--- src/rtl/cond_branch_unit_if.sv ---
// Branch-unit bundle: ALU flag inputs, the branch request handshake and the
// registered decision handshake. slave = branch unit, master = requester/consumer.
interface cond_branch_unit_if;
  logic       alu_neg;
  logic       alu_zero;
  logic       alu_ovf;
  logic       alu_cout;
  logic       set_flags;
  logic       reg_zero;
  logic       br_valid;
  logic [1:0] br_type;
  logic       br_ready;
  logic       out_valid;
  logic       out_taken;
  logic       out_ready;
  logic [3:0] flags;

  modport slave (
    input  alu_neg, alu_zero, alu_ovf, alu_cout, set_flags, reg_zero,
    input  br_valid, br_type, out_ready,
    output br_ready, out_valid, out_taken, flags
  );

  modport master (
    output alu_neg, alu_zero, alu_ovf, alu_cout, set_flags, reg_zero,
    output br_valid, br_type, out_ready,
    input  br_ready, out_valid, out_taken, flags
  );
endinterface

--- src/rtl/cond_branch_unit.sv ---
// Conditional branch resolver: NZVC flag register with same-cycle forwarding
// and a one-entry registered decision buffer with valid/ready handshakes.
module cond_branch_unit (
  input  logic               clk,
  input  logic               reset,
  cond_branch_unit_if.slave  bus
);

  localparam int unsigned FLAG_W = 4;
  localparam int unsigned TYPE_W = 2;

  localparam logic [TYPE_W-1:0] BR_B   = 2'b00;
  localparam logic [TYPE_W-1:0] BR_CBZ = 2'b01;
  localparam logic [TYPE_W-1:0] BR_LT  = 2'b10;
  localparam logic [TYPE_W-1:0] BR_EQ  = 2'b11;

  logic [FLAG_W-1:0] r_flags;
  logic              r_out_valid;
  logic              r_out_taken;

  logic [FLAG_W-1:0] w_alu_flags;
  logic [FLAG_W-1:0] w_eval_flags;
  logic              w_br_ready;
  logic              w_accept;
  logic              w_cond;

  assign w_alu_flags  = {bus.alu_neg, bus.alu_zero, bus.alu_ovf, bus.alu_cout};
  // Flags being written this edge are visible to a branch accepted on the same edge.
  assign w_eval_flags = bus.set_flags ? w_alu_flags : r_flags;

  assign w_br_ready = !reset && (!r_out_valid || bus.out_ready);
  assign w_accept   = bus.br_valid && w_br_ready;

  always_comb begin
    w_cond = 1'b0;
    case (bus.br_type)
      BR_B:    w_cond = 1'b1;
      BR_CBZ:  w_cond = bus.reg_zero;
      BR_LT:   w_cond = w_eval_flags[3] ^ w_eval_flags[1];
      BR_EQ:   w_cond = w_eval_flags[2];
      default: w_cond = 1'b0;
    endcase
  end

  // Flag register updates independently of the branch handshake.
  always_ff @(posedge clk or posedge reset) begin
    if (reset) begin
      r_flags <= FLAG_W'(0);
    end else if (bus.set_flags) begin
      r_flags <= w_alu_flags;
    end
  end

  // One-entry decision buffer: reload on accept, drain on consume, else hold.
  always_ff @(posedge clk or posedge reset) begin
    if (reset) begin
      r_out_valid <= 1'b0;
      r_out_taken <= 1'b0;
    end else if (w_accept) begin
      r_out_valid <= 1'b1;
      r_out_taken <= w_cond;
    end else if (bus.out_ready) begin
      r_out_valid <= 1'b0;
      r_out_taken <= 1'b0;
    end
  end

  assign bus.br_ready  = w_br_ready;
  assign bus.out_valid = r_out_valid;
  assign bus.out_taken = r_out_taken;
  assign bus.flags     = r_flags;

endmodule

--- src/flat_wrapper.sv ---
// flat-port wrapper written by rule: the top's interface ports become plain ports
module cond_branch_unit_flat 
  (clk, reset, bus_alu_neg, bus_alu_zero, bus_alu_ovf, bus_alu_cout, bus_set_flags, bus_reg_zero, bus_br_valid, bus_br_type, bus_out_ready, bus_br_ready, bus_out_valid, bus_out_taken, bus_flags);
  cond_branch_unit_if bus_i ();
  input  logic clk;
  input  logic reset;
  input wire logic [$bits(bus_i.alu_neg)-1:0] bus_alu_neg;
  input wire logic [$bits(bus_i.alu_zero)-1:0] bus_alu_zero;
  input wire logic [$bits(bus_i.alu_ovf)-1:0] bus_alu_ovf;
  input wire logic [$bits(bus_i.alu_cout)-1:0] bus_alu_cout;
  input wire logic [$bits(bus_i.set_flags)-1:0] bus_set_flags;
  input wire logic [$bits(bus_i.reg_zero)-1:0] bus_reg_zero;
  input wire logic [$bits(bus_i.br_valid)-1:0] bus_br_valid;
  input wire logic [$bits(bus_i.br_type)-1:0] bus_br_type;
  input wire logic [$bits(bus_i.out_ready)-1:0] bus_out_ready;
  output wire logic [$bits(bus_i.br_ready)-1:0] bus_br_ready;
  output wire logic [$bits(bus_i.out_valid)-1:0] bus_out_valid;
  output wire logic [$bits(bus_i.out_taken)-1:0] bus_out_taken;
  output wire logic [$bits(bus_i.flags)-1:0] bus_flags;
  assign bus_i.alu_neg = bus_alu_neg;
  assign bus_i.alu_zero = bus_alu_zero;
  assign bus_i.alu_ovf = bus_alu_ovf;
  assign bus_i.alu_cout = bus_alu_cout;
  assign bus_i.set_flags = bus_set_flags;
  assign bus_i.reg_zero = bus_reg_zero;
  assign bus_i.br_valid = bus_br_valid;
  assign bus_i.br_type = bus_br_type;
  assign bus_i.out_ready = bus_out_ready;
  assign bus_br_ready = bus_i.br_ready;
  assign bus_out_valid = bus_i.out_valid;
  assign bus_out_taken = bus_i.out_taken;
  assign bus_flags = bus_i.flags;
  cond_branch_unit u_core (.clk(clk), .reset(reset), .bus(bus_i));
endmodule
--- config.mk ---
export PLATFORM = ihp-sg13g2
export DESIGN_NAME = cond_branch_unit_flat
export DESIGN_NICKNAME = d
export VERILOG_FILES = /design/src/rtl/cond_branch_unit_if.sv /design/src/rtl/cond_branch_unit.sv /design/src/flat_wrapper.sv
export SDC_FILE = /design/constraint.sdc
export NUM_CORES = 1
export LEC_CHECK = 0
export ABC_AREA = 0
export BUFFER_PORTS_ARGS = -buffer_cell sg13g2_buf_2
export CAP_MARGIN = 20
export CORE_AREA = 22 22 85 88
export CTS_CLUSTER_DIAMETER = 50
export DETAILED_ROUTE_END_ITERATION = 10
export DIE_AREA = 0 0 107 110
export PLACE_DENSITY = 0.41
export SYNTH_ARGS = -nofsm -noshare
export SYNTH_HDL_FRONTEND = slang
export SYNTH_SLANG_ARGS = --single-unit
export TNS_END_PERCENT = 100
--- constraint.sdc ---
create_clock -name clk -period 1.35 [get_ports clk]
set_clock_uncertainty 0.05 [all_clocks]
set_input_delay 0.405 -clock clk [delete_from_list [all_inputs] [get_ports clk]]
set_output_delay 0.405 -clock clk [all_outputs]
set_load 0.05 [all_outputs]
==> impl_metrics.sql, run 1 <==
INSERT INTO impl_metrics (metric_group, metric, value, unit) VALUES
('die', 'floorplan.die.height', '110', 'um'),
('flow_run', 'max-cap-violations', '0', ''),
('route', 'metal4_length', '0', 'um'),
('worst_setup_path', 'crit_chain', 'buf_2 -> nand2b_1 -> and2_1 -> buf_2', ''),
('worst_hold_path', 'timing.hold.worst.class', 'register to register', ''),
('die', 'core_area', '4040', 'um2'),
('logic_synthesis', 'syn_area', '561', 'um2'),
('logic_synthesis', 'post_synth_inst_count', '27', ''),
('cts', 'htree_levels', '1', ''),
('die', 'die-area', '11800', 'um2'),
('power_and_ir_drop', 'power_density', '579', 'nW/um2'),
('timing', 'fin_ws', '0.0996', 'ns'),
('logic_synthesis', 'synth_top_flop_cell', 'sg13g2_dfrbpq_1', ''),
('route', 'drc_errors', '0', ''),
('logic_synthesis', 'yosys-top-cells-area', 'sg13g2_dfrbpq_1 52%, sg13g2_mux2_2 14%, sg13g2_inv_1 3.9%', ''),
('logic_synthesis', 'complex_gate_fraction_of_the_synthesized_area', '0.0162', ''),
('finish', 'final.fill_count', '310', ''),
('worst_setup_path', 'setup.worst_path.start', 'bus_out_ready', ''),
('global_routing', 'number_of_global_route_vias_before_repair', '291', ''),
('global_routing', 'grt_antenna_before_repair', '0', ''),
('logic_synthesis', 'synth.net_count', '39', ''),
('worst_setup_path', 'slowest_delay', '0.13', 'ns'),
('timing', 'hold_violations', '0', ''),
('route', 'detailedRoute.firstPassIterationCount', '3', ''),
('logic_synthesis', 'post_synth_most_frequent_cells', '6 x sg13g2_dfrbpq_1, 4 x sg13g2_inv_1, 4 x sg13g2_mux2_2', ''),
('finish', 'area_growth', '35.3', '%'),
('logic_synthesis', 'synth.yosys.warnings', '1', ''),
('cts', 'cts_made_buffers', '3', ''),
('global_routing', 'globalRouteTotalUtil', '0.0174', ''),
('logic_synthesis', 'synth-xor-area-share', '0.0518', ''),
('global_routing', 'grt_max_degree', '8', ''),
('route', 'wirelength_metal2', '689', 'um'),
('cts', 'post-cts-setup-buffer-count', '0', ''),
('cts', 'cts_buffer_depth', '2', ''),
('logic_synthesis', 'post_synth_and_or_nand_nor_area_fraction', '0.194', ''),
('logic_synthesis', 'synth_area_per_cell', '20.8', 'um2'),
('cts', 'worst_setup_hold_path_clk_slew', '0.04', 'ns'),
('logic_synthesis', 'combinational_family_with_the_most_area_after_synthesis', 'simple AND/OR/NAND/NOR gates', ''),
('route', 'totalWireLength', '1.30', 'mm'),
('worst_setup_path', 'critical_path.top_delay_family', 'simple AND/OR/NAND/NOR gates', ''),
('power_and_ir_drop', 'leakagePower', '206', 'nW'),
('placement', 'dpl_worst_slack', '0.0969', 'ns'),
('die', 'std_cell_rows', '17', ''),
('timing', 'timing_max_transition_violations_final', '0', ''),
('worst_setup_path', 'critical_path_buf_inv_count', '2', ''),
('timing', 'portion_of_the_clock_cycle_consumed_by_the_worst_path_in_the_final_layout', '0.926', ''),
('timing', 'grt_setup_unrepaired', 'no', ''),
('placement', 'detailedPlacementHpwl', '1.14', 'mm'),
('finish', 'num_antenna_cells', '0', ''),
('timing', 'max_freq', '800', 'MHz'),
('die', 'die_x', '107', 'um'),
('timing', 'report.final.setup_viol', '0', ''),
('run_status', 'outcome', 'completed', ''),
('timing', 'finalSetupTns', '0', 'ns'),
('placement', 'gp_routability_congestion', '0.500', ''),
('worst_setup_path', 'timing.setup.critical_path_class', 'input pin to output pin', ''),
('finish', 'drive_gt1_frac', '0.551', ''),
('timing', 'worstMarginPinSlew', '0.182', 'ns'),
('worst_setup_path', 'cp_max_fo', '3', ''),
('route', 'vias_per_cell', '5.20', ''),
('placement', 'io_buffer_count', '18', ''),
('cts', 'clk_latency', '0.14', 'ns'),
('worst_setup_path', 'start_kind', 'input pin', ''),
('finish', 'finish.net_count', '63', ''),
('worst_setup_path', 'timing.critical_path.slowest_stage_cell', 'sg13g2_buf_2', ''),
('cts', 'cts.repair.resized', '0', ''),
('logic_synthesis', 'synth_most_common_cell', 'sg13g2_dfrbpq_1', ''),
('cts', 'cts_sinks', '6', ''),
('power_and_ir_drop', 'ir_drop', '1030', 'uV'),
('finish', 'ff_latch_area', '294', 'um2'),
('route', 'avgRoutedWirePerCell', '26.6', 'um');
## cells by family after synthesis
group	Yosys count
simple gates	9
xor+xnor	2
compound gates	1
flops	6
mux	5
buf+inv	4
## routing by layer
layer / global-route usage / vias up / share of wire
Metal1: - / 143 / -
Metal2: 0.0441 / 112 / 0.53
Metal3: 0.0274 / 0 / 0.47
Metal4: 0 / 0 / 0
Metal5: 0 / - / 0
## final timing paths
path                                         to  slack (ns)  cells after the start
setup / recovery                   bus_br_ready         0.1                      4
hold / removal             u_core.bus.out_valid        0.27                      2
setup reg to reg           u_core.bus.out_taken        0.52                      4
hold reg to reg            u_core.bus.out_valid        0.27                      2
max in group asynchronous   u_core.bus.flags[2]        0.60                      3
min in group asynchronous   u_core.bus.flags[0]        0.63                      3
## cell usage in the layout (no fill, tap or decap), types with 4 or more instances in the layout
master / Yosys / layout
sg13g2_buf_2: 0 / 21
sg13g2_mux2_2: 4 / 4
sg13g2_inv_1: 4 / 4
sg13g2_dfrbpq_1: 6 / 6
## power breakdown
group	total (W)	switching [W]	internal (W)
clock	0.0000808	0.0000371	0.0000435
sequential	0.000264	0.00000651	0.000257
combinational	0.0000948	0.0000553	0.0000395
## stage by stage
step	hold slack (ns)	std cells	area, um2	util
4_1_cts	0.277	49	758	0.188
6_report	0.271	49	758	0.188
3_3_place_gp	0.260	46	731	0.181
3_5_place_dp	0.264	46	731	0.181
5_1_grt	0.300	49	758	0.188
2_1_floorplan	0.395	27	561	-
## state kept, by name, summed over array words and instances (netlist names)
name                  cells
u_core.bus.out_valid      1
u_core.bus.flags          4
u_core.bus.out_taken      1
## worst min-delay path: stages, from the launching register on
cell and delay, ns:
sg13g2_dfrbpq_1 0.18, sg13g2_nand2b_1 0.06, sg13g2_o21ai_1 0.05
## final cells by class
type	count	area share
inverter	4	0.0287
multi-input combinational	17	0.323
timing repair buffer	19	0.225
sequential	6	0.388
clock buffer	3	0.0359
(Power assumes the default switching activity.)
==> inputs of run 2 (changes only) <==
--- a/config.mk
+++ b/config.mk
@@ -9,6 +9,7 @@
 export BUFFER_PORTS_ARGS = -buffer_cell sg13g2_buf_2
 export CAP_MARGIN = 20
 export CORE_AREA = 22 22 85 88
+export CTS_BUF_LIST = sg13g2_buf_4
 export CTS_CLUSTER_DIAMETER = 50
 export DETAILED_ROUTE_END_ITERATION = 10
 export DIE_AREA = 0 0 107 110
==> run 2 against run 1 <==
  * Utilization is 0.40 points higher
  * Final area up 2.2%
  * Critical path type unchanged
  * Flip-flop and latch count stayed put
  * Highest routed layer unchanged
  * Register-to-register slack about the same
  * Worst setup slack about the same
  * Via count fell by 0.78%
  * First-iteration DRC count stayed put
  * Total power is 8.7% higher
  * Critical path depth unchanged
  * Final cell count unchanged
  * Clock-buffer cell count unchanged
  * Die area unchanged
==> impl_metrics.sql, run 2 (synthesis results as in run 1) <==
INSERT INTO impl_metrics (metric_group, metric, value, unit) VALUES
('cts', 'cts_root_buffer', 'sg13g2_buf_4', ''),
('worst_setup_path', 'crit_chain', 'buf_2 -> nand2b_1 -> and2_1 -> buf_2', ''),
('finish', 'drive_gt1_frac', '0.551', ''),
('global_routing', 'gr-usage-metal2', '0.0441', ''),
('cts', 'cts_sinks', '6', ''),
('route', 'dr_wl_metal3', '609', 'um'),
('route', 'totalWireLength', '1.30', 'mm'),
('worst_setup_path', 'worstReg2RegEnd', 'u_core.bus.out_taken', ''),
('power_and_ir_drop', 'power_frac_clock', '0.249', ''),
('cts', 'cts_buffer_depth', '2', ''),
('timing', 'portion_of_the_clock_cycle_consumed_by_the_worst_path_in_the_final_layout', '0.926', ''),
('worst_hold_path', 'worstHoldStart', 'u_core.bus.out_valid', ''),
('placement', 'gp_routability_congestion', '0.500', ''),
('power_and_ir_drop', 'p_sw', '0.0000997', 'W'),
('global_routing', 'grt.overflow.total', '0', ''),
('run_status', 'outcome', 'completed', ''),
('worst_hold_path', 'timing.hold.worst.class', 'register to register', ''),
('die', 'tapCellCount', '0', ''),
('cts', 'clock_tree_from_tritoncts', 'done', ''),
('route', 'vias_per_cell', '5.16', ''),
('finish', 'largest_register_ff_count', '4', ''),
('finish', 'ff_latch_area', '294', 'um2'),
('route', 'avgRoutedWirePerCell', '26.4', 'um'),
('finish', 'final.fill_count', '309', ''),
('worst_setup_path', 'timing.rr.start', 'u_core.bus.flags[3]', ''),
('cts', 'worst_setup_hold_path_clk_slew', '0.03', 'ns'),
('finish', 'finish.net_count', '63', ''),
('power_and_ir_drop', 'ir_drop', '4520', 'uV'),
('timing', 'pins_over_their_fanout_limit', '0', ''),
('global_routing', 'globalRouteTotalUtil', '0.0174', ''),
('route', 'drc_errors', '0', ''),
('worst_setup_path', 'critical_path_buf_inv_count', '2', ''),
('worst_setup_path', 'cp_max_fo', '3', ''),
('placement', 'io_buffer_count', '18', ''),
('placement', 'detailedPlacementHpwl', '1.14', 'mm'),
('timing', 'grt_setup_unrepaired', 'no', ''),
('global_routing', 'grt_first_pass_wirelength', '1.97', 'mm'),
('cts', 'htree_levels', '1', ''),
('die', 'die-area', '11800', 'um2'),
('route', 'initialDrtViolationCount', '16', ''),
('finish', 'area_growth', '38.2', '%'),
('global_routing', 'groute.layer.metal3.usage', '0.0274', ''),
('worst_setup_path', 'r2r_setup_slack', '0.52', 'ns'),
('worst_setup_path', 'r2r_cells', '4', ''),
('power_and_ir_drop', 'share_comb_of_total_power', '0.199', ''),
('power_and_ir_drop', 'power_density', '617', 'nW/um2'),
('cts', 'clk_latency', '0.16', 'ns'),
('route', 'metal4_length', '0', 'um'),
('power_and_ir_drop', 'power.internal', '0.000378', 'W'),
('worst_setup_path', 'crit_path_end_kind', 'output pin', ''),
('cts', 'cts.repair.resized', '0', ''),
('global_routing', 'globalRoutemetal4Util', '0', ''),
('timing', 'hold_violations', '0', ''),
('global_routing', 'grt_max_degree', '8', ''),
('timing', 'hold-worst-slack', '0.269', 'ns'),
('timing', 'finalSetupTns', '0', 'ns'),
('timing', 'final_period_minus_worst_setup_slack', '1.25', 'ns'),
('worst_setup_path', 'critical_path.top_delay_family', 'simple AND/OR/NAND/NOR gates', ''),
('timing', 'report.final.setup_viol', '0', ''),
('finish', 'mostFrequentLayoutCell', 'sg13g2_buf_2', ''),
('worst_setup_path', 'start_kind', 'input pin', ''),
('die', 'std_cell_rows', '17', ''),
('worst_setup_path', 'critical_path_cell_count', '4', ''),
('power_and_ir_drop', 'leakagePower', '205', 'nW'),
('cts', 'post-cts-setup-buffer-count', '0', ''),
('global_routing', 'grt_antenna_before_repair', '0', ''),
('route', 'wirelength_metal2', '685', 'um'),
('worst_hold_path', 'timing.hold.worst_path_depth', '2', ''),
('worst_setup_path', 'slowest_delay', '0.13', 'ns'),
('worst_setup_path', 'cpMostUsedCell', 'sg13g2_buf_2', ''),
('die', 'initial_core_util', '0.139', ''),
('cts', 'cts_made_buffers', '3', ''),
('die', 'die_x', '107', 'um'),
('route', 'via_count', '253', ''),
('timing', 'max-slew-margin-rel', '0.928', ''),
('timing', 'worstMarginPinSlew', '0.182', 'ns'),
('finish', 'num_antenna_cells', '0', ''),
('global_routing', 'number_of_global_route_vias_before_repair', '291', ''),
('timing', 'max_freq', '800', 'MHz'),
('route', 'antenna_left', '0', ''),
('worst_setup_path', 'timing.critical_path.slowest_stage_cell', 'sg13g2_buf_2', ''),
('flow_run', 'max-cap-violations', '0', ''),
('finish', 'final_cell_mix', '18 x sg13g2_buf_2, 6 x sg13g2_dfrbpq_1, 4 x sg13g2_inv_1, 4 x sg13g2_mux2_2, 3 x sg13g2_buf_4', ''),
('global_routing', 'grt.busiest_layer', 'Metal2', ''),
('route', 'detailedRoute.firstPassIterationCount', '3', ''),
('timing', 'timing_max_transition_violations_final', '0', ''),
('worst_hold_path', 'hold_end', 'u_core.bus.out_valid', ''),
('worst_setup_path', 'timing.critical_path.required', '0.90', 'ns'),
('power_and_ir_drop', 'switching_share', '0.209', ''),
('power_and_ir_drop', 'sequentialPowerShare', '0.553', ''),
('worst_setup_path', 'timing.critical_path.arrival', '0.80', 'ns'),
('die', 'floorplan.die.height', '110', 'um'),
('cts', 'postCtsHoldBufs', '0', ''),
('die', 'core_area', '4040', 'um2'),
('finish', 'multiInputGateArea', '245', 'um2'),
('die', 'ios', '19', ''),
('worst_setup_path', 'timing.setup.critical_path_class', 'input pin to output pin', '');
-- run 2: how the worst max path moves through the flow --
stage,from,endpoint,slack [ns]
floorplan,reset,bus_br_ready,0.12
global placement,bus_out_ready,bus_br_ready,0.1
detailed placement,bus_out_ready,bus_br_ready,0.1
CTS,bus_out_ready,bus_br_ready,0.09
global route,bus_out_ready,bus_br_ready,0.07
finish,bus_out_ready,bus_br_ready,0.1
-- run 2: power groups by stage --
stage | logic (W) | clock network, W | registers (W)
3_5_place_dp | 0.0000971 | 0 | 0.000266
4_1_cts | 0.0000971 | 0.000121 | 0.000265
6_report | 0.0000948 | 0.000119 | 0.000264
5_1_grt | 0.000103 | 0.000128 | 0.000266
3_3_place_gp | 0.0000971 | 0 | 0.000266
2_1_floorplan | 0.0000328 | 0 | 0.000294
-- run 2: stage by stage --
stage | util | power [W] | instance area (um2) | instances | setup WS [ns]
floorplan | - | 0.000327 | 561 | 27 | 0.123
global placement | 0.181 | 0.000363 | 731 | 46 | 0.0997
detailed placement | 0.181 | 0.000363 | 731 | 46 | 0.0969
CTS | 0.192 | 0.000483 | 775 | 49 | 0.0927
global route | 0.192 | 0.000497 | 775 | 49 | 0.0654
finish | 0.192 | 0.000478 | 775 | 49 | 0.0996
-- run 2: metal layers --
layer   up-vias  share of wire
Metal1      144              -
Metal2      109           0.53
Metal3        0           0.47
Metal4        0              0
Metal5        -              0
-- run 2: layout make-up --
type | instances | area share
repair buffers | 19 | 0.220
clock buffers | 3 | 0.0562
flip-flops and latches | 6 | 0.379
inverters | 4 | 0.0281
multi-input cells | 17 | 0.316
-- run 2: worst reg2reg max path, stage by stage (launching register included) --
cell	delay [ns]
sg13g2_dfrbpq_1	0.20
sg13g2_xor2_1	0.11
sg13g2_nor4_1	0.16
sg13g2_nor4_2	0.09
sg13g2_mux2_1	0.12
